This design was run with a modified .lib file in place of the original IHP SG13G2 PDK's. Gate delays, capacitances and power were changed (see the excerpt below), so these are not the results of the original IHP SG13G2. The PDK's .lef, .gds and wire RC files are unchanged.

### src/rtl/blink_monitor.sv
// blink_monitor
//   Receive-side checker for the board LED blink pattern. The asynchronous
//   blink input is brought into clk_i through a two-flop synchronizer. Each
//   high width and each rising-to-rising period is measured in clk_i cycles.
//   Every complete period is then checked against the nominal high width and
//   the nominal period, each with a +/- TOL window.
//
// Ports
//   clk_i         in   1      system clock, rising edge
//   rst_ni        in   1      asynchronous reset, active low
//   blink_i       in   1      blink signal, asynchronous to clk_i
//   high_cnt_o    out  CNT_W  last measured high width, cycles
//   period_cnt_o  out  CNT_W  last measured period, cycles
//   meas_valid_o  out  1      one-cycle strobe with each new result
//   high_ok_o     out  1      last high width within T_HIGH_NOM +/- TOL
//   period_ok_o   out  1      last period within T_PERIOD_NOM +/- TOL
//   timeout_o     out  1      sticky: expected edge missing for T_TIMEOUT cycles
//
// States
//   WAIT_RISE | idle after reset or timeout; waits for a rise, no result at that rise
//   HIGH      | blink is high, counting the high width
//   LOW       | blink is low, counting the rest of the period

module blink_monitor #(
    parameter int CLK_FREQ     = 125_000_000,
    parameter int T_HIGH_NOM   = (CLK_FREQ + 9) / 10,
    parameter int T_PERIOD_NOM = CLK_FREQ,
    parameter int TOL          = CLK_FREQ / 1000,
    parameter int T_TIMEOUT    = 2 * T_PERIOD_NOM,
    parameter int CNT_W        = 28
) (
    input  logic             clk_i,
    input  logic             rst_ni,
    input  logic             blink_i,
    output logic [CNT_W-1:0] high_cnt_o,
    output logic [CNT_W-1:0] period_cnt_o,
    output logic             meas_valid_o,
    output logic             high_ok_o,
    output logic             period_ok_o,
    output logic             timeout_o
);

    // Window limits are precomputed so the checks never rely on a
    // wrapping subtraction of the measured value.
    localparam logic [CNT_W-1:0] HIGH_MIN   = CNT_W'(T_HIGH_NOM - TOL);
    localparam logic [CNT_W-1:0] HIGH_MAX   = CNT_W'(T_HIGH_NOM + TOL);
    localparam logic [CNT_W-1:0] PERIOD_MIN = CNT_W'(T_PERIOD_NOM - TOL);
    localparam logic [CNT_W-1:0] PERIOD_MAX = CNT_W'(T_PERIOD_NOM + TOL);
    localparam logic [CNT_W-1:0] TIMEOUT_C  = CNT_W'(T_TIMEOUT);
    localparam logic [CNT_W-1:0] ONE_C      = CNT_W'(1);

    typedef enum logic [1:0] {
        WAIT_RISE = 2'd0,
        HIGH      = 2'd1,
        LOW       = 2'd2
    } state_t;

    state_t           state, state_nxt;
    logic             s1, s2, prev;
    logic             rise, fall;
    logic [CNT_W-1:0] cnt, cnt_nxt;
    logic [CNT_W-1:0] high_w, high_w_nxt;
    logic [CNT_W-1:0] high_cnt_nxt, period_cnt_nxt;
    logic             meas_valid_nxt, high_ok_nxt, period_ok_nxt, timeout_nxt;
    logic             cnt_at_timeout;

    // The synchronizer delay is the same for both edges, so measured
    // widths match the input widths exactly.
    always_ff @(posedge clk_i or negedge rst_ni) begin
        if (!rst_ni) begin
            s1   <= 1'b0;
            s2   <= 1'b0;
            prev <= 1'b0;
        end else begin
            s1   <= blink_i;
            s2   <= s1;
            prev <= s2;
        end
    end

    assign rise           = s2 & ~prev;
    assign fall           = ~s2 & prev;
    assign cnt_at_timeout = (cnt == TIMEOUT_C);

    always_comb begin
        state_nxt      = state;
        cnt_nxt        = cnt;
        high_w_nxt     = high_w;
        high_cnt_nxt   = high_cnt_o;
        period_cnt_nxt = period_cnt_o;
        meas_valid_nxt = 1'b0;
        high_ok_nxt    = high_ok_o;
        period_ok_nxt  = period_ok_o;
        timeout_nxt    = timeout_o;

        case (state)
            WAIT_RISE: begin
                // A fall here is the tail of a pulse whose rise was not seen.
                if (rise) begin
                    state_nxt   = HIGH;
                    cnt_nxt     = ONE_C;
                    timeout_nxt = 1'b0;
                end
            end

            HIGH: begin
                cnt_nxt = cnt + ONE_C;
                if (fall) begin
                    state_nxt  = LOW;
                    high_w_nxt = cnt;
                end else if (cnt_at_timeout) begin
                    state_nxt   = WAIT_RISE;
                    timeout_nxt = 1'b1;
                end
            end

            LOW: begin
                cnt_nxt = cnt + ONE_C;
                // An edge coinciding with the timeout count takes priority.
                if (rise) begin
                    state_nxt      = HIGH;
                    cnt_nxt        = ONE_C;
                    high_cnt_nxt   = high_w;
                    period_cnt_nxt = cnt;
                    meas_valid_nxt = 1'b1;
                    high_ok_nxt    = (high_w >= HIGH_MIN) && (high_w <= HIGH_MAX);
                    period_ok_nxt  = (cnt >= PERIOD_MIN) && (cnt <= PERIOD_MAX);
                end else if (cnt_at_timeout) begin
                    state_nxt   = WAIT_RISE;
                    timeout_nxt = 1'b1;
                end
            end

            default: begin
                state_nxt = WAIT_RISE;
            end
        endcase
    end

    always_ff @(posedge clk_i or negedge rst_ni) begin
        if (!rst_ni) begin
            state        <= WAIT_RISE;
            cnt          <= '0;
            high_w       <= '0;
            high_cnt_o   <= '0;
            period_cnt_o <= '0;
            meas_valid_o <= 1'b0;
            high_ok_o    <= 1'b0;
            period_ok_o  <= 1'b0;
            timeout_o    <= 1'b0;
        end else begin
            state        <= state_nxt;
            cnt          <= cnt_nxt;
            high_w       <= high_w_nxt;
            high_cnt_o   <= high_cnt_nxt;
            period_cnt_o <= period_cnt_nxt;
            meas_valid_o <= meas_valid_nxt;
            high_ok_o    <= high_ok_nxt;
            period_ok_o  <= period_ok_nxt;
            timeout_o    <= timeout_nxt;
        end
    end

endmodule

### config.mk
export PLATFORM = ihp-sg13g2
export DESIGN_NAME = blink_monitor
export DESIGN_NICKNAME = d
export VERILOG_FILES = /design/src/rtl/blink_monitor.sv
export SDC_FILE = /design/constraint.sdc
export NUM_CORES = 1
export LEC_CHECK = 0
export BUFFER_PORTS_ARGS = -buffer_cell sg13g2_buf_2
export CAP_MARGIN = 30
export CORE_ASPECT_RATIO = 0.7
export CORE_MARGIN = 22
export CORE_UTILIZATION = 35
export CTS_CLUSTER_SIZE = 8
export DETAILED_ROUTE_END_ITERATION = 10
export HOLD_SLACK_MARGIN = 0.06
export LIB_FILES = /design/modified/sg13g2_stdcell_typ_1p20V_25C.lib
export REMOVE_ABC_BUFFERS = 1
export SYNTH_ARGS = -nofsm -noshare
export SYNTH_HDL_FRONTEND = slang
export SYNTH_SLANG_ARGS = --single-unit
### constraint.sdc
create_clock -name clk_i -period 0.94 [get_ports clk_i]
set_clock_uncertainty 0.15 [all_clocks]
set_input_delay 0.094 -clock clk_i [delete_from_list [all_inputs] [get_ports clk_i]]
set_output_delay 0.094 -clock clk_i [all_outputs]
set_load 0.1 [all_outputs]
### ihp-sg13g2_excerpts/config.mk
# From ihp-sg13g2/config.mk (excerpt)
# A value set with ?= is a default, which the design's own settings replace.
export DONT_USE_CELLS += \
sg13g2_lgcp_1 \
sg13g2_sighold \
sg13g2_slgcp_1 \
sg13g2_dfrbp_2
export IO_PLACER_V ?= Metal2
export IO_PLACER_H ?= Metal3
export CORE_MARGIN ?= 17.5
export PLACE_DENSITY ?= 0.65
export MIN_ROUTING_LAYER    ?= Metal2
export MAX_ROUTING_LAYER    ?= Metal5
### ihp-sg13g2_excerpts/tech.lef
# From ihp-sg13g2/lef/sg13g2_tech.lef (excerpt)
LAYER Metal1
  TYPE ROUTING ;
  DIRECTION HORIZONTAL ;
  PITCH 0.42 ;
  WIDTH 0.16 ;
END Metal1
LAYER Metal2
  TYPE ROUTING ;
  DIRECTION VERTICAL ;
  PITCH 0.48 ;
  WIDTH 0.20 ;
END Metal2
LAYER Metal3
  TYPE ROUTING ;
  DIRECTION HORIZONTAL ;
  PITCH 0.42 ;
  WIDTH 0.20 ;
END Metal3
LAYER Metal4
  TYPE ROUTING ;
  DIRECTION VERTICAL ;
  PITCH 0.48 ;
  WIDTH 0.20 ;
END Metal4
LAYER Metal5
  TYPE ROUTING ;
  DIRECTION HORIZONTAL ;
  PITCH 0.42 ;
  WIDTH 0.20 ;
END Metal5
# From ihp-sg13g2/lef/sg13g2_stdcell.lef (excerpt)
SITE CoreSite
  CLASS CORE ;
  SIZE 0.48 BY 3.78 ;
END CoreSite
### ihp-sg13g2_excerpts/setRC.tcl
# From ihp-sg13g2/setRC.tcl (excerpt)
# kohm/um and pF/um, for estimates until the routed wires are extracted.
set_layer_rc -layer Metal2 -resistance 2.53519E-03 -capacitance 1.69121E-04
set_layer_rc -layer Metal3 -resistance 1.54329E-03 -capacitance 1.82832E-04
set_layer_rc -layer Metal4 -resistance 6.31424E-04 -capacitance 1.66454E-04
set_layer_rc -layer Metal5 -resistance 6.84051E-04 -capacitance 8.57431E-05
set_wire_rc -signal -resistance 2.07259E-03 -capacitance 1.73072E-04
set_wire_rc -clock -resistance 2.48603E-03 -capacitance 1.44812E-04
### ihp-sg13g2_excerpts/modified/cells.lib
/* modified .lib: these are not the original PDK's values */
/* Excerpt of the modified library that the flow read. Cells: for some kinds of gate, the type with
   the most total area after synthesis (run 1). Some cells of the worst setup path after layout (run
   1) are included. Some of that path's arcs have their delay table, with only the index points near
   the path's slews and loads. Further tables are examples, with their first few index points only.
   Everything else is left out. */
/* /design/modified/sg13g2_stdcell_typ_1p20V_25C.lib (modified) */
library (sg13g2_stdcell_typ_1p20V_25C) {
  delay_model : table_lookup;
  capacitive_load_unit (1,pf);
  leakage_power_unit : "1pW";
  time_unit : "1ns";
  voltage_unit : "1V";
  input_threshold_pct_fall : 50;
  input_threshold_pct_rise : 50;
  nom_voltage : 1.2;
  output_threshold_pct_fall : 50;
  output_threshold_pct_rise : 50;
  slew_lower_threshold_pct_fall : 20;
  slew_lower_threshold_pct_rise : 20;
  slew_upper_threshold_pct_fall : 80;
  slew_upper_threshold_pct_rise : 80;
  power_lut_template (POWER_7x7ds1) {
    variable_1 : input_transition_time;
    variable_2 : total_output_net_capacitance;
  }
  lu_table_template (TIMING_DELAY_7x7ds1) {
    variable_1 : input_net_transition;
    variable_2 : total_output_net_capacitance;
  }
  power_lut_template (passive_POWER_7x1ds1) {
    variable_1 : input_transition_time;
  }
  cell (sg13g2_a21oi_1) {
    area : 9.072;
    cell_leakage_power : 100.74;
    pin (Y) {
      direction : "output";
      function : "!((A1*A2)+B1)";
      timing () {
        related_pin : "A1";
        timing_sense : negative_unate;
        timing_type : combinational;
        cell_fall (TIMING_DELAY_7x7ds1) {
          index_1 ("0.0186, 0.0966");
          index_2 ("0.001, 0.0234");
          values ( \
            "0.0240872, 0.081909", \
            "0.0418659, 0.107535" \
          );
        }
      }
    }
    pin (A1) {
      direction : "input";
      capacitance : 0.00253169;
    }
    pin (A2) {
      direction : "input";
      capacitance : 0.00256157;
    }
    pin (B1) {
      direction : "input";
      capacitance : 0.00241776;
    }
  }
  cell (sg13g2_and2_1) {
    area : 9.072;
    cell_leakage_power : 105.96;
    pin (X) {
      direction : "output";
      function : "(A*B)";
      timing () {
        related_pin : "A";
        timing_sense : positive_unate;
        timing_type : combinational;
        cell_rise (TIMING_DELAY_7x7ds1) {
          index_1 ("0.0186, 0.0966");
          index_2 ("0.001, 0.0234, 0.039");
          values ( \
            "0.0503861, 0.102662, 0.135877", \
            "0.0748503, 0.127866, 0.161023" \
          );
        }
      }
    }
    pin (A) {
      direction : "input";
      capacitance : 0.00236458;
    }
    pin (B) {
      direction : "input";
      capacitance : 0.00235859;
    }
  }
  cell (sg13g2_buf_8) {
    area : 23.5872;
    cell_leakage_power : 512.591;
    pin (X) {
      direction : "output";
      function : "A";
      timing () {
        related_pin : "A";
        timing_sense : positive_unate;
        timing_type : combinational;
        cell_rise (TIMING_DELAY_7x7ds1) {
          index_1 ("0.0186, 0.0966, 0.174");
          index_2 ("0.001, 0.1872");
          values ( \
            "0.0368745, 0.0849493", \
            "0.0618278, 0.110679", \
            "0.0780622, 0.128209" \
          );
        }
      }
    }
    pin (A) {
      direction : "input";
      capacitance : 0.00907973;
    }
  }
  cell (sg13g2_dfrbpq_1) {
    area : 48.9888;
    cell_leakage_power : 459.464;
    pin (Q) {
      direction : "output";
      function : "IQ";
      timing () {
        related_pin : "CLK";
        timing_sense : non_unate;
        timing_type : rising_edge;
        cell_rise (TIMING_DELAY_7x7ds1) {
          index_1 ("0.0186, 0.0966, 0.174");
          index_2 ("0.001, 0.0234, 0.039");
          values ( \
            "0.090661, 0.128502, 0.153626", \
            "0.112452, 0.150627, 0.175818", \
            "0.12734, 0.165445, 0.190629" \
          );
        }
      }
    }
    pin (CLK) {
      direction : "input";
      capacitance : 0.00235423;
      internal_power () {
        rise_power (passive_POWER_7x1ds1) {
          index_1 ("0.0186, 0.0966, 0.174");
          values ( \
            "0.00640714, 0.00618309, 0.0061984" \
          );
        }
      }
    }
    pin (D) {
      direction : "input";
      capacitance : 0.00120668;
    }
    pin (RESET_B) {
      direction : "input";
      capacitance : 0.00432366;
    }
    ff (IQ,IQN) {
      clear : "RESET_B'";
      clocked_on : "CLK";
      next_state : "D";
    }
  }
  cell (sg13g2_inv_1) {
    area : 5.4432;
    cell_leakage_power : 29.6115;
    pin (Y) {
      direction : "output";
      function : "!(A)";
      timing () {
        related_pin : "A";
        timing_sense : negative_unate;
        timing_type : combinational;
        cell_rise (TIMING_DELAY_7x7ds1) {
          index_1 ("0.0186, 0.0966, 0.174");
          index_2 ("0.001, 0.0234, 0.039");
          values ( \
            "0.0131614, 0.054334, 0.0820077", \
            "0.0254934, 0.0815226, 0.110299", \
            "0.031654, 0.103059, 0.135192" \
          );
        }
      }
    }
    pin (A) {
      direction : "input";
      capacitance : 0.00209324;
    }
  }
  cell (sg13g2_mux2_1) {
    area : 18.144;
    cell_leakage_power : 177.364;
    pin (X) {
      direction : "output";
      function : "(!S*A0)+(S*A1)";
      timing () {
        related_pin : "A0";
        timing_sense : positive_unate;
        timing_type : combinational;
        cell_rise (TIMING_DELAY_7x7ds1) {
          index_1 ("0.0186, 0.0966, 0.174");
          index_2 ("0.001, 0.0234");
          values ( \
            "0.043547, 0.0824729", \
            "0.0631221, 0.102231", \
            "0.0764428, 0.116044" \
          );
        }
      }
      internal_power () {
        related_pin : "S";
        rise_power (POWER_7x7ds1) {
          index_1 ("0.0186, 0.0966");
          index_2 ("0.001, 0.0234");
          values ( \
            "0.00771525, 0.00803876", \
            "0.00763762, 0.00794472" \
          );
        }
      }
    }
    pin (A0) {
      direction : "input";
      capacitance : 0.00225225;
    }
    pin (A1) {
      direction : "input";
      capacitance : 0.00233653;
    }
    pin (S) {
      direction : "input";
      capacitance : 0.00409075;
    }
  }
  cell (sg13g2_nand2_1) {
    area : 7.2576;
    cell_leakage_power : 47.9349;
    pin (Y) {
      direction : "output";
      function : "!(A*B)";
    }
    pin (A) {
      direction : "input";
      capacitance : 0.00277049;
    }
    pin (B) {
      direction : "input";
      capacitance : 0.002859;
    }
  }
  cell (sg13g2_nand3_1) {
    area : 9.072;
    pin (Y) {
      direction : "output";
      function : "!(A*B*C)";
      timing () {
        related_pin : "C";
        timing_sense : negative_unate;
        timing_type : combinational;
        cell_fall (TIMING_DELAY_7x7ds1) {
          index_1 ("0.0186, 0.0966");
          index_2 ("0.001, 0.0234");
          values ( \
            "0.0320046, 0.107807", \
            "0.04642, 0.125307" \
          );
        }
      }
    }
    pin (A) {
      direction : "input";
      capacitance : 0.00276458;
    }
    pin (B) {
      direction : "input";
      capacitance : 0.00288911;
    }
    pin (C) {
      direction : "input";
      capacitance : 0.00286;
    }
  }
  cell (sg13g2_nor2_1) {
    area : 7.2576;
    cell_leakage_power : 38.1448;
    pin (Y) {
      direction : "output";
      function : "!(A+B)";
      timing () {
        related_pin : "A";
        timing_sense : negative_unate;
        timing_type : combinational;
        cell_rise (TIMING_DELAY_7x7ds1) {
          index_1 ("0.0186, 0.0966, 0.174");
          index_2 ("0.001, 0.0234, 0.039");
          values ( \
            "0.0243298, 0.100292, 0.152364", \
            "0.0380541, 0.118343, 0.17059", \
            "0.0455114, 0.134094, 0.187007" \
          );
        }
      }
    }
    pin (A) {
      direction : "input";
      capacitance : 0.00234132;
    }
    pin (B) {
      direction : "input";
      capacitance : 0.00224768;
    }
  }
  cell (sg13g2_o21ai_1) {
    area : 9.072;
    cell_leakage_power : 63.32;
    pin (Y) {
      direction : "output";
      function : "!((A1+A2)*B1)";
      timing () {
        related_pin : "A2";
        timing_sense : negative_unate;
        timing_type : combinational;
        cell_rise (TIMING_DELAY_7x7ds1) {
          index_1 ("0.0186, 0.0966");
          index_2 ("0.001, 0.0234");
          values ( \
            "0.0473719, 0.175255", \
            "0.0711969, 0.204114" \
          );
        }
      }
      internal_power () {
        related_pin : "B1";
        rise_power (POWER_7x7ds1) {
          index_1 ("0.0186, 0.0966, 0.174");
          index_2 ("0.001, 0.0234, 0.039");
          values ( \
            "0.00139817, 0.00182217, 0.00181587", \
            "0.00127155, 0.00162731, 0.00165948", \
            "0.00139397, 0.00150788, 0.00162045" \
          );
        }
      }
    }
    pin (A1) {
      direction : "input";
      capacitance : 0.00296696;
    }
    pin (A2) {
      direction : "input";
      capacitance : 0.00293973;
    }
    pin (B1) {
      direction : "input";
      capacitance : 0.00282447;
    }
  }
  cell (sg13g2_or2_2) {
    area : 10.8864;
    pin (X) {
      direction : "output";
      function : "(A+B)";
      timing () {
        related_pin : "A";
        timing_sense : positive_unate;
        timing_type : combinational;
        cell_fall (TIMING_DELAY_7x7ds1) {
          index_1 ("0.0186, 0.0966");
          index_2 ("0.001, 0.0468");
          values ( \
            "0.0964552, 0.159214", \
            "0.12098, 0.184157" \
          );
        }
      }
    }
    pin (A) {
      direction : "input";
      capacitance : 0.00194031;
    }
    pin (B) {
      direction : "input";
      capacitance : 0.00180407;
    }
  }
  cell (sg13g2_or4_1) {
    area : 14.5152;
    cell_leakage_power : 94.3228;
    pin (X) {
      direction : "output";
      function : "(A+B+C+D)";
      timing () {
        related_pin : "A";
        timing_sense : positive_unate;
        timing_type : combinational;
        cell_fall (TIMING_DELAY_7x7ds1) {
          index_1 ("0.0186, 0.0966");
          index_2 ("0.001, 0.0234, 0.039");
          values ( \
            "0.14906, 0.218634, 0.251484", \
            "0.170008, 0.239565, 0.27299" \
          );
        }
      }
    }
    pin (A) {
      direction : "input";
      capacitance : 0.0020444;
    }
    pin (B) {
      direction : "input";
      capacitance : 0.00197275;
    }
    pin (C) {
      direction : "input";
      capacitance : 0.00194687;
    }
    pin (D) {
      direction : "input";
      capacitance : 0.00188201;
    }
  }
  cell (sg13g2_xnor2_1) {
    area : 14.5152;
    cell_leakage_power : 140.232;
    pin (Y) {
      direction : "output";
      function : "!(A^B)";
      timing () {
        related_pin : "A";
        timing_sense : non_unate;
        timing_type : combinational;
        cell_rise (TIMING_DELAY_7x7ds1) {
          index_1 ("0.0186, 0.0966");
          index_2 ("0.001, 0.0234");
          values ( \
            "0.0565719, 0.193872", \
            "0.0852153, 0.227326" \
          );
        }
      }
    }
    pin (A) {
      direction : "input";
      capacitance : 0.00483474;
    }
    pin (B) {
      direction : "input";
      capacitance : 0.00437595;
    }
  }
}
(results with the modified .lib)
Word-level counts from Yosys, hierarchy flattened
Cells that the tools add are included.
- input port bits: 3
- output and inout bits: 60
- bits in registers: 121
- word-level logic and storage cells: 50
- equality and inequality tests: 6
- order comparisons: 4
- reductions and logical operators: 8
- add/sub/neg operators: 1
- mux-type cells: 15
- bitwise gates (word level): 4
- operators with widths (cell ; number):
    case mux 28 bit (3 select lines) ; 1
    two-way mux 28 bit ; 2
    adder 28 x 1 -> 28 bit, second input constant ; 1
    equality test 28 bit, second input constant ; 1
    greater-or-equal comparator 28 x 24 -> 1 bit, second input constant ; 1
    greater-or-equal comparator 28 x 27 -> 1 bit, second input constant ; 1
    less-or-equal comparator 28 x 24 -> 1 bit, second input constant ; 1
    less-or-equal comparator 28 x 27 -> 1 bit, second input constant ; 1
    two-way mux 2 bit ; 4
    two-way mux 1 bit ; 6
    inequality test 2 bit, second input constant ; 3
    case mux 2 bit (3 select lines) ; 1
    AND reduction 2 bit ; 3
    AND reduction 4 bit ; 1
    case mux 1 bit (3 select lines) ; 1
    nonzero test 3 bit ; 1
    AND 1 bit ; 2
    equality test 2 x 1 -> 1 bit, second input constant ; 1
    equality test 2 bit, second input constant ; 1
    logical AND 1 bit ; 2
    logical NOT 2 bit ; 1
    NOT 1 bit ; 2

Depth between registers and ports, before layout
Gate-level depths: netlist (run 1).
- depth in word-level cells: 4
- gate-level depth with buffers: 8

Worst setup path before layout (run 1)
Ideal clock, no wire load.
- path type: reg2reg
- start: register cnt[14]
- end: register cnt[22]
- arrival: 0.653 ns
- period minus slack after synthesis: 0.872 ns
- required time: 0.721 ns
- stages on the path, launching flop included: 8
- path slack: 0.068 ns
- cell sequence: dfrbpq_1 buf_16 and4_2 nand4_1 buf_4 or4_1 o21ai_1 a21oi_1
- word-level cells in the longest chain between the ends: 3
- ends and longest elaborated chain (element ; line ; text):
    start, declared ; 61 ; logic [CNT_W-1:0] cnt, cnt_nxt;
    start signal, assigned ; 153 ; cnt <= cnt_nxt;
    adder 28 x 1 -> 28 bit (*) ; 107, 118 ;
    two-way mux 28 bit ; 120 ; if (rise) begin
    case mux 28 bit (3 select lines) (*) ; 96 ; case (state)
Mark *: on every way between the ends. The rest lies on a longest branch, timed or not.
A chain may end at the register's enable or synchronous reset.

Worst setup path in the final report (run 1)
- start: register cnt[9]
- end: register cnt[23]
The elaborated chain is that of the path after synthesis.

Cells and area after synthesis (run 1), for the excerpt's cell types
- cells by type (cell type ; number ; area of all instances (um2)):
    dfrbpq_1 ; 121 ; 5927.6
    mux2_1 ; 66 ; 1197.5
    o21ai_1 ; 42 ; 381.0
    nand2_1 ; 40 ; 290.3
    buf_8 ; 12 ; 283.0
    nand3_1 ; 21 ; 190.5
    nor2_1 ; 26 ; 188.7
    xnor2_1 ; 11 ; 159.7
    a21oi_1 ; 11 ; 99.8
    and2_1 ; 10 ; 90.7
    inv_1 ; 16 ; 87.1
    or4_1 ; 2 ; 29.0
    or2_2 ; 1 ; 10.9
    other types (22) ; 122 ; 1393.3
    all cells ; 501 ; 10329.3

Slew, load and delay along the final worst setup path (run 1)
Extracted parasitics: loads include the wires, and delays are computed at the effective capacitance, not at the whole load.
- path type: reg2reg
- launch clock arrival: 0.2254 ns
- arc by arc (cell type ; timing arc ; transitions ; input wire delay (ns) ; input slew (ns) ; fanout ; load capacitance (pF) ; cell delay (ns) ; output arrival (ns)):
    dfrbpq_1 ; CLK to Q ; rise to rise ; 0.0000 ; 0.0149 ; 6 ; 0.0257 ; 0.1309 ; 0.3563
    nand3_1 ; C to Y ; rise to fall ; 0.0005 ; 0.0640 ; 2 ; 0.0182 ; 0.1000 ; 0.4568
    or2_2 ; A to X ; fall to fall ; 0.0003 ; 0.0948 ; 8 ; 0.0382 ; 0.1712 ; 0.6283
    or4_1 ; A to X ; fall to fall ; 0.0007 ; 0.0702 ; 2 ; 0.0074 ; 0.1826 ; 0.8116
    o21ai_1 ; A2 to Y ; fall to rise ; 0.0000 ; 0.0435 ; 1 ; 0.0059 ; 0.0831 ; 0.8948
    a21oi_1 ; A1 to Y ; rise to fall ; 0.0001 ; 0.0762 ; 1 ; 0.0016 ; 0.0390 ; 0.9338
- arrival: 0.9338 ns
- required time: 0.9575 ns
- path slack: 0.0236 ns

(results with the modified .lib)
==> results.py, run 1 <==
metrics = {
    "status": {
        "status": "finished with violations",
        "violations": "max-fanout violations",
    },
    "placement": {
        "dp_slack_ns": -0.00800,
        "place_area_sq_mm": 0.0109,
        "hpwl_um": 15400,
        "gp_congestion": 0.494,
        "io_buffers": 62,
    },
    "clock_tree": {
        "cts_tree": "done",
        "root_buffer": "buf_8",
        "clkTransAtPathRegs_ns": 0.02,
        "cts_buffer_depth": 3,
        "h-tree-depth": 5,
        "cts_buffers": 49,
        "insertion_delay_ns": 0.24,
        "cts.sinks": 121,
    },
    "pwr": {
        "clockPowerShare_pct": 42.8,
        "seqPwrFrac_pct": 38.9,
        "sw_frac_of_total_pct": 31.4,
        "internal_power_w": 0.00793,
        "p_leak_nw": 668,
        "comb_power_share_pct": 18.3,
        "power_switching_w": 0.00362,
        "ir_worst_vdd_v": 0.0118,
        "cellPowerDensity_mw_per_mm2": 813,
    },
    "layout": {
        "num_antenna_cells": 0,
        "multi_input_area_sq_mm": 0.00376,
        "final_common_cell": "dfrbpq_1",
        "regArea_sq_mm": 0.00593,
        "layout-drive-gt1-share_pct": 18.9,
        "finalInstanceArea_sq_mm": 0.0142,
        "fillers": 1575,
        "final_cell_mix": "120 x dfrbpq_1, 98 x dlygate4sd3_1, 75 x buf_2",
        "nNetsFinal": 761,
        "area_growth_pct": 37.5,
    },
    "route": {
        "vias": 4682,
        "via_per_inst": 6.14,
        "drtIter0Drc": 245,
        "drc": 0,
        "wl_per_cell_um": 30.0,
        "wl_metal3_um": 11100,
        "wl_um": 22900,
        "dr_wl_metal4_um": 575,
        "firstDrtPassIters": 4,
        "ant_nets": 0,
        "drt-metal2-wl_um": 11200,
    },
    "worst_setup_path": {
        "slowest_delay_ns": 0.18,
        "critical_path.top_delay_family": "simple AND/OR/NAND/NOR gates",
        "cp-start-kind": "register",
        "cp_num_buf_inv": 0,
        "cp_cell_sequence": "nand3_1, or2_2, or4_1, o21ai_1, a21oi_1",
        "worstSetupPathType": "register to register",
        "crit_fanout": 8,
        "endpoint_kind": "register",
        "crit_arrival_ns": 0.93,
        "required_ns": 0.96,
        "cp_slowest_cell": "or4_1",
    },
    "die": {
        "start_util_pct": 36.0,
        "die-area_sq_mm": 0.0468,
        "rows": 37,
        "top_level_ports": 63,
        "tap_cells": 0,
        "fp.dieW_um": 249,
        "fp.dieH_um": 188,
        "core_area_sq_mm": 0.0287,
    },
    "timing": {
        "worst_pin_slew_ns": 0.203,
        "drv_fanout": 1,
        "drv_slew": 0,
        "max_freq_ghz": 1.09,
        "period_share_pct": 97.5,
        "max-slew-margin-rel_pct": 91.9,
        "min_period_ns": 0.916,
        "finalHoldViolCount": 0,
        "worst_slack_ns": 0.0236,
        "setup_viol": 0,
    },
    "yosys": {
        "yosys_most_used_dff": "dfrbpq_1",
        "yosys_warnings": 1,
        "synth.distinct_cells": 35,
        "synth_area_per_cell_sq_um": 20.6,
        "syn_area_sq_mm": 0.0103,
        "synth_seq_cells": 121,
        "synthTopCellsByArea": "dfrbpq_1 57%, mux2_1 12%, o21ai_1 3.7%",
        "yosysTopAreaCell": "dfrbpq_1",
        "seq_area_frac_synth_pct": 57.4,
        "synthCells": 501,
        "synth_top_area_share_pct": 57.4,
    },
    "global_route": {
        "gr-total-overflow": 0,
        "antenna_found_initial": 0,
        "grt_max_degree": 17,
        "grt_usage_pct": 6.53,
        "grt_pass1_wl_um": 35700,
        "grt_pass1_vias": 5120,
    },
    "hold_path": {
        "hold_class": "register to register",
    },
    "flow_run": {
        "maxCapViolCount": 0,
    },
}
## routing by layer
metal / track usage (%) / up-vias / share of wire, %
Metal2: 14.6 / 2179 / 49
Metal3: 11.7 / 114 / 49
Metal5: 0 / - / 0.0044
Metal1: - / 2387 / -
Metal4: 0.0739 / 2 / 2.5
## worst min-delay path, stage by stage (launching register included)
cell	delay [ns]
dfrbpq_1	0.10
inv_1	0.04
o21ai_1	0.05
## final cells by class
class / instances / share of cell area [%]
flip-flops and latches: 121 / 41.7
multi-input cells: 323 / 26.4
repair buffers: 247 / 20.3
clock buffers: 56 / 10.9
inverters: 16 / 0.626
## timing repair
action / CTS / global route
hold buffers: 98 / 2
resized for setup: 1 / 9
setup endpoints to repair: 2 / 12
hold endpoints to repair: 151 / 2
pin swaps: 0 / 5
setup buffers: 0 / 8
## kinds of logic after synthesis
logic type	Yosys count	share of synthesized area, %
AO/OA/AOI/OAI	68	6.53
XOR/XNOR	14	1.97
buffers and inverters	57	6.57
flip-flops	121	57.4
multiplexers	68	12.0
AND/OR/NAND/NOR	173	15.6
## power groups by stage
stage	clock network, W	logic, W	registers, W
4_1_cts	0.00496	0.00210	0.00448
3_3_place_gp	0	0.00185	0.00450
5_1_grt	0.00523	0.00231	0.00452
2_1_floorplan	0	0.000727	0.00502
6_report	0.00495	0.00211	0.00449
3_5_place_dp	0	0.00188	0.00452
## stage by stage
stage               instances   TNS [ns]  util [%]  total power, W  hold slack (ns)
floorplan                 460     -17.47         -         0.00574          -0.0451
global placement          599          0      38.1         0.00636          -0.0439
detailed placement        599   -0.00800      38.1         0.00640          -0.0432
CTS                       753          0      49.1          0.0115           0.0603
global route              763  -0.000298      49.6          0.0121           0.0658
finish                    763          0      49.6          0.0116           0.0621
## worst paths after layout
kind	startpoint	to	cells past startpoint	slack, ns
setup / recovery	cnt[9]	cnt[23]	5	0.02
hold / removal	cnt[25]	high_w[25]	2	0.06
setup reg to reg	cnt[9]	cnt[23]	5	0.02
hold reg to reg	cnt[25]	high_w[25]	2	0.06
max in group asynchronous	rst_ni	high_cnt_o[12]	4	0.26
min in group asynchronous	rst_ni	high_w[27]	3	0.18
## synth_stat cells (4+ instances only)
| master | instances |
|---|---|
| dfrbpq_1 | 121 |
| mux2_1 | 66 |
| o21ai_1 | 42 |
| nand2_1 | 40 |
| nor2_1 | 26 |
| nand3_1 | 21 |
| inv_1 | 16 |
| nand4_1 | 15 |
| nor4_1 | 15 |
| buf_1 | 13 |
| buf_8 | 12 |
| a21oi_1 | 11 |
| nor3_1 | 11 |
| xnor2_1 | 11 |
| and2_1 | 10 |
| buf_2 | 9 |
| nor2b_1 | 8 |
| a21o_1 | 7 |
| buf_4 | 6 |
| nand3b_1 | 6 |
| nand2b_1 | 5 |
| a221oi_1 | 4 |
## state kept, by name, indices dropped and copies added, names as in the netlist
name / cells
timeout_o: 1
prev: 1
high_ok_o: 1
period_cnt_o: 28
high_cnt_o: 28
meas_valid_o: 1
s2: 1
s1: 1
period_ok_o: 1
state: 2
cnt: 28
high_w: 28
Power figures use the tool's default switching activity.
==> inputs of run 2 (changes only) <==
- ABC_AREA: default -> 1
(results with the modified .lib)
==> run 2 against run 1 <==
First-iteration DRC count decreased by 11%. Die area decreased by 2.1%. Largest power group is now combinational logic. Hold slack lost 0.0035 ns. Count of clock-buffer cells in the layout is the same. Register-to-register slack about the same. Critical path depth grew 4. Fmax rose by 1.2%. Sequential power rose by 34%. The flow still finishes with violations (max-fanout violations). Sequential cell count unchanged. Synthesized area shrank 2.6%. Final cell count increased by 19%. Core utilization increased by 2.3 points. Largest cell class unchanged.
==> results.py, run 2 <==
metrics = {
    "status": {
        "status": "finished with violations",
        "violations": "max-fanout violations",
    },
    "pwr": {
        "p_leak_nw": 635,
        "ir_worst_vdd_v": 0.0172,
        "cellPowerDensity_mw_per_mm2": 1290,
    },
    "timing": {
        "drv_fanout": 1,
        "period_share_pct": 96.4,
        "max-slew-margin-rel_pct": 93.9,
        "worst_pin_slew_ns": 0.152,
        "finalHoldViolCount": 0,
        "min_period_ns": 0.906,
        "rsz0062_at_grt": "yes",
        "max_freq_ghz": 1.10,
        "hold-worst-slack_ns": 0.0587,
        "setup_viol": 0,
        "drv_slew": 0,
    },
    "yosys": {
        "synthTopCellsByCount": "121 x dfrbpq_1, 114 x nor2_1, 99 x a21oi_1",
        "synthCells": 617,
        "synth.distinct_cells": 27,
        "synth_area_per_cell_sq_um": 16.3,
        "yosysTopAreaCell": "dfrbpq_1",
        "yosys_most_used_dff": "dfrbpq_1",
        "yosys_warnings": 1,
        "seq_area_frac_synth_pct": 58.9,
        "synth_top_area_share_pct": 58.9,
        "syn_area_sq_mm": 0.0101,
        "synthTopCellsByArea": "dfrbpq_1 59%, a21oi_1 8.9%, nor2_1 8.2%",
        "synth_seq_cells": 121,
        "yosysMostFrequentCell": "dfrbpq_1",
    },
    "worst_setup_path": {
        "r2r_cells": 9,
        "cp-start-kind": "register",
        "endpoint_kind": "register",
        "worstSetupPathType": "register to register",
        "crit_fanout": 3,
        "cp-startpoint": "high_w[15]",
        "timing.rr.start": "high_w[15]",
        "crit_arrival_ns": 0.92,
        "required_ns": 0.95,
    },
    "die": {
        "rows": 37,
        "core_area_sq_mm": 0.0283,
        "top_level_ports": 63,
        "die-area_sq_mm": 0.0458,
        "tap_cells": 0,
        "fp.dieH_um": 186,
        "fp.dieW_um": 247,
        "start_util_pct": 35.5,
    },
    "layout": {
        "finalInstanceArea_sq_mm": 0.0147,
        "nNetsFinal": 907,
        "utilization_pct": 51.8,
        "area_growth_pct": 46.0,
        "layout-drive-gt1-share_pct": 17.3,
        "num_antenna_cells": 0,
        "final_common_cell": "dlygate4sd3_1",
        "final_cell_mix": "128 x dlygate4sd3_1, 121 x dfrbpq_1, 113 x nor2_1",
    },
    "clock_tree": {
        "postCtsSetupRepairBufs": 0,
        "insertion_delay_ns": 0.24,
        "clkTransAtPathRegs_ns": 0.02,
        "root_buffer": "buf_8",
        "cts_buffers": 49,
        "cts_buffer_depth": 3,
        "cts_tree": "done",
        "cts.sinks": 121,
        "h-tree-depth": 5,
    },
    "hold_path": {
        "hold_class": "register to register",
        "hp-start": "period_cnt_o[4]",
        "hold_path_depth": 1,
    },
    "global_route": {
        "grt-busiest-layer": "Metal2",
        "antenna_found_initial": 0,
        "grt_max_degree": 17,
        "grt_pass1_wl_um": 36000,
        "gr-total-overflow": 0,
        "grt_usage_pct": 6.75,
        "metal4_usage_pct": 0.0293,
        "grt_pass1_vias": 5517,
        "metal2_usage_pct": 15.5,
        "metal3_usage_pct": 11.9,
    },
    "route": {
        "vias": 5224,
        "drtIter0Drc": 217,
        "firstDrtPassIters": 4,
        "via_per_inst": 5.75,
        "ant_nets": 0,
        "drc": 0,
        "wl_um": 23100,
        "wl_per_cell_um": 25.4,
    },
    "placement": {
        "hpwl_um": 15800,
        "gp_congestion": 0.516,
        "place_area_sq_mm": 0.0110,
        "io_buffers": 62,
    },
    "flow_run": {
        "maxCapViolCount": 0,
    },
}
==> run 2: report_power, final <==
group          switching [W]  internal (W)  total [W]
logic                0.00585       0.00212    0.00796
clock network        0.00195       0.00296    0.00491
registers           0.000494       0.00552    0.00601
total                0.00829        0.0106     0.0189
==> run 2: kinds of logic after synthesis <==
family / after synthesis / share of synthesized area [%]
AO/OA/AOI/OAI: 125 / 11.4
buffers and inverters: 106 / 6.87
flip-flops: 121 / 58.9
multiplexers: 4 / 0.721
AND/OR/NAND/NOR: 261 / 22.1
==> run 2: layout make-up <==
| type | instances | area [sq um] |
|---|---|---|
| Timing Repair Buffer | 264 | 3290 |
| Sequential cell | 121 | 5930 |
| Clock buffer | 56 | 1550 |
| Inverter | 78 | 443 |
| Multi-Input combinational cell | 390 | 3470 |
| Fill cell | 1588 | 13600 |
==> run 2: what timing repair did <==
action                                  4_1_cts  5_1_grt
hold buffers                                126        4
endpoints found under the setup margin        0       12
endpoints found under the hold margin       150        5
resized for setup                             0       12
==> run 2: final timing paths <==
kind	to	slack (ns)
max in group asynchronous	period_cnt_o[19]	0.29
hold reg to reg	period_cnt_o[4]	0.06
min in group asynchronous	high_w[15]	0.18
setup reg to reg	high_ok_o	0.03
setup / recovery	high_ok_o	0.03
hold / removal	period_cnt_o[4]	0.06
==> run 2: per-layer routing <==
| layer | part of all wire, % | wire, um | up-vias |
|---|---|---|---|
| Metal5 | 0 | 0 | - |
| Metal4 | 2.6 | 592 | 0 |
| Metal3 | 48 | 11100 | 104 |
| Metal2 | 49 | 11400 | 2405 |
| Metal1 | - | - | 2715 |
==> run 2: worst max-delay path: stages, from the launching register on <==
cell,delay [ns]
dfrbpq_1,0.10
dlygate4sd3_1,0.24
inv_1,0.04
o21ai_1,0.07
inv_1,0.04
nor4_1,0.07
o21ai_1,0.06
nand2_2,0.03
nand2_1,0.02
nand2_1,0.02
==> run 2: stage by stage <==
step / std cells / TNS (ns) / worst slack, ns / total power (W)
after global routing: 909 / -0.0380 / -0.0380 / 0.0199
after detailed placement: 724 / 0 / 0.0606 / 0.0125
after global placement: 724 / 0 / 0.0637 / 0.0125
final: 909 / 0 / 0.0341 / 0.0189
after CTS: 906 / 0 / 0.00895 / 0.0189
after floorplan: 589 / 0 / 0.0162 / 0.0110
==> inputs of run 3 (changes only) <==
- ABC_AREA: 1 -> default
- GPL_TIMING_DRIVEN: default -> 0
(results with the modified .lib)
==> run 3 against run 2 <==
The run ends with max-fanout violations, negative setup slack unresolved. Via count down 7.5%. Sequential share of layout area up 1.0 points. Die area up 2.1%. Count of clock-buffer cells in the layout unchanged. Worst setup slack worse by 0.036 ns. Non-clock buffer count down 19. Sequential cell count unchanged. Global-route usage down 0.18 points. Final cell count down 16%.
==> results.py, run 3 (same netlist as run 1, synthesis figures left out) <==
metrics = {
    "status": {
        "status": "finished with violations",
        "violations": "max-fanout violations, negative setup slack",
    },
    "layout": {
        "area_growth_pct": 39.1,
        "utilization_pct": 50.1,
        "layout-drive-gt1-share_pct": 21.2,
        "final_common_cell": "dfrbpq_1",
        "final_cell_mix": "109 x dfrbpq_1, 106 x dlygate4sd3_1, 69 x buf_2",
        "num_antenna_cells": 0,
        "nNetsFinal": 759,
    },
    "timing": {
        "drv_slew": 0,
        "rsz0062_at_grt": "yes",
        "setup_tns_ns": -0.00150,
        "finalHoldViolCount": 0,
        "min_period_ns": 0.941,
        "worst_slack_ns": -0.00150,
        "drv_fanout": 1,
        "setup_viol": 1,
        "max-slew-margin-rel_pct": 92.4,
        "max_freq_ghz": 1.06,
        "period_share_pct": 100,
        "worst_pin_slew_ns": 0.191,
    },
    "global_route": {
        "grt_usage_pct": 6.57,
        "grt_pass1_wl_um": 35600,
        "gr-total-overflow": 0,
        "antenna_found_initial": 0,
        "grt_max_degree": 17,
        "grt_pass1_vias": 5020,
    },
    "clock_tree": {
        "root_buffer": "buf_8",
        "cts_tree": "done",
        "insertion_delay_ns": 0.23,
        "cts_buffer_depth": 3,
        "cts_buffers": 49,
        "cts.sinks": 121,
        "h-tree-depth": 5,
        "clkTransAtPathRegs_ns": 0.02,
    },
    "die": {
        "die-area_sq_mm": 0.0468,
        "fp.dieH_um": 188,
        "rows": 37,
        "core_area_sq_mm": 0.0287,
        "start_util_pct": 36.0,
        "tap_cells": 0,
        "top_level_ports": 63,
        "fp.dieW_um": 249,
    },
    "pwr": {
        "power_switching_w": 0.00372,
        "internal_power_w": 0.00801,
        "cellPowerDensity_mw_per_mm2": 817,
        "comb_power_share_pct": 19.3,
        "seqPwrFrac_pct": 38.3,
        "p_leak_nw": 668,
        "clockPowerShare_pct": 42.3,
        "sw_frac_of_total_pct": 31.7,
        "ir_worst_vdd_v": 0.00960,
    },
    "placement": {
        "gp_congestion": 0.490,
        "hpwl_um": 15300,
        "io_buffers": 62,
    },
    "route": {
        "drtIter0Drc": 255,
        "via_per_inst": 6.35,
        "drc": 0,
        "wl_per_cell_um": 30.9,
        "wl_um": 23500,
        "firstDrtPassIters": 4,
        "ant_nets": 0,
        "vias": 4830,
    },
    "worst_setup_path": {
        "cp-start-kind": "register",
        "endpoint_kind": "register",
        "crit_arrival_ns": 0.95,
        "r2r_slack_ns": -0.001,
        "required_ns": 0.95,
        "crit_fanout": 6,
        "worstSetupPathType": "register to register",
    },
    "hold_path": {
        "hold_class": "register to register",
    },
    "flow_run": {
        "maxCapViolCount": 0,
    },
}
[run 3: what timing repair did]
| item | 4_1_cts | 5_1_grt |
|---|---|---|
| endpoints found under the setup margin | 59 | 48 |
| hold buffers | 106 | 2 |
| gates resized for setup | 24 | 26 |
| hold endpoints to repair | 102 | 1 |
| pin swaps | 8 | 14 |
| setup buffers | 9 | 12 |
[run 3: worst paths after layout]
check / cells past startpoint / start / to
worst max-delay path: 7 / cnt[15] / cnt[25]
worst min-delay path: 1 / cnt[5] / period_cnt_o[5]
worst max register to register: 7 / cnt[15] / cnt[25]
worst min register to register: 1 / cnt[5] / period_cnt_o[5]
max in group asynchronous: 5 / rst_ni / cnt[25]
min in group asynchronous: 3 / rst_ni / state[1]
[run 3: power groups by stage]
stage                     sequential (W)  clock, W  combinational (W)
after floorplan                  0.00502         0           0.000727
after global placement           0.00455         0            0.00167
after detailed placement         0.00452         0            0.00188
after CTS                        0.00448   0.00496            0.00218
after global routing             0.00453   0.00526            0.00243
final                            0.00450   0.00497            0.00227
[run 3: layout make-up]
class / instances / area [sq um]
clock buffers: 56 / 1550
fillers: 1534 / 14300
inverters: 16 / 88.9
multi-input cells: 323 / 3790
flip-flops and latches: 121 / 5950
repair buffers: 245 / 2980
[run 3: routing by layer]
layer / routed length, um / global-route usage [%] / vias up / share of wire [%]
Metal1: - / - / 2386 / -
Metal2: 11500 / 15.1 / 2276 / 49
Metal3: 11100 / 11.4 / 161 / 47
Metal4: 726 / 0.0369 / 7 / 3.1
Metal5: 151 / 0.0962 / - / 0.64
[run 3: metrics by stage]
step                      hold slack (ns)  cell area [sq um]  power [W]  worst slack, ns  cells
final                              0.0490              14400     0.0117         -0.00150    761
after global routing               0.0609              14400     0.0122          -0.0229    761
after CTS                          0.0602              14100     0.0116          0.00379    748
after detailed placement          -0.0448              10700    0.00639           -0.164    578
after global placement            -0.0442              10300    0.00622           -0.714    522
after floorplan                   -0.0451               9740    0.00574           -0.289    460
[run 3: worst max-delay path, stage by stage (launching register included)]
cell and delay (ns):
dfrbpq_2 0.12, and4_2 0.16, nand4_1 0.07, buf_4 0.07, buf_8 0.05, nor4_2 0.10
xnor2_1 0.12, nor2_1 0.03
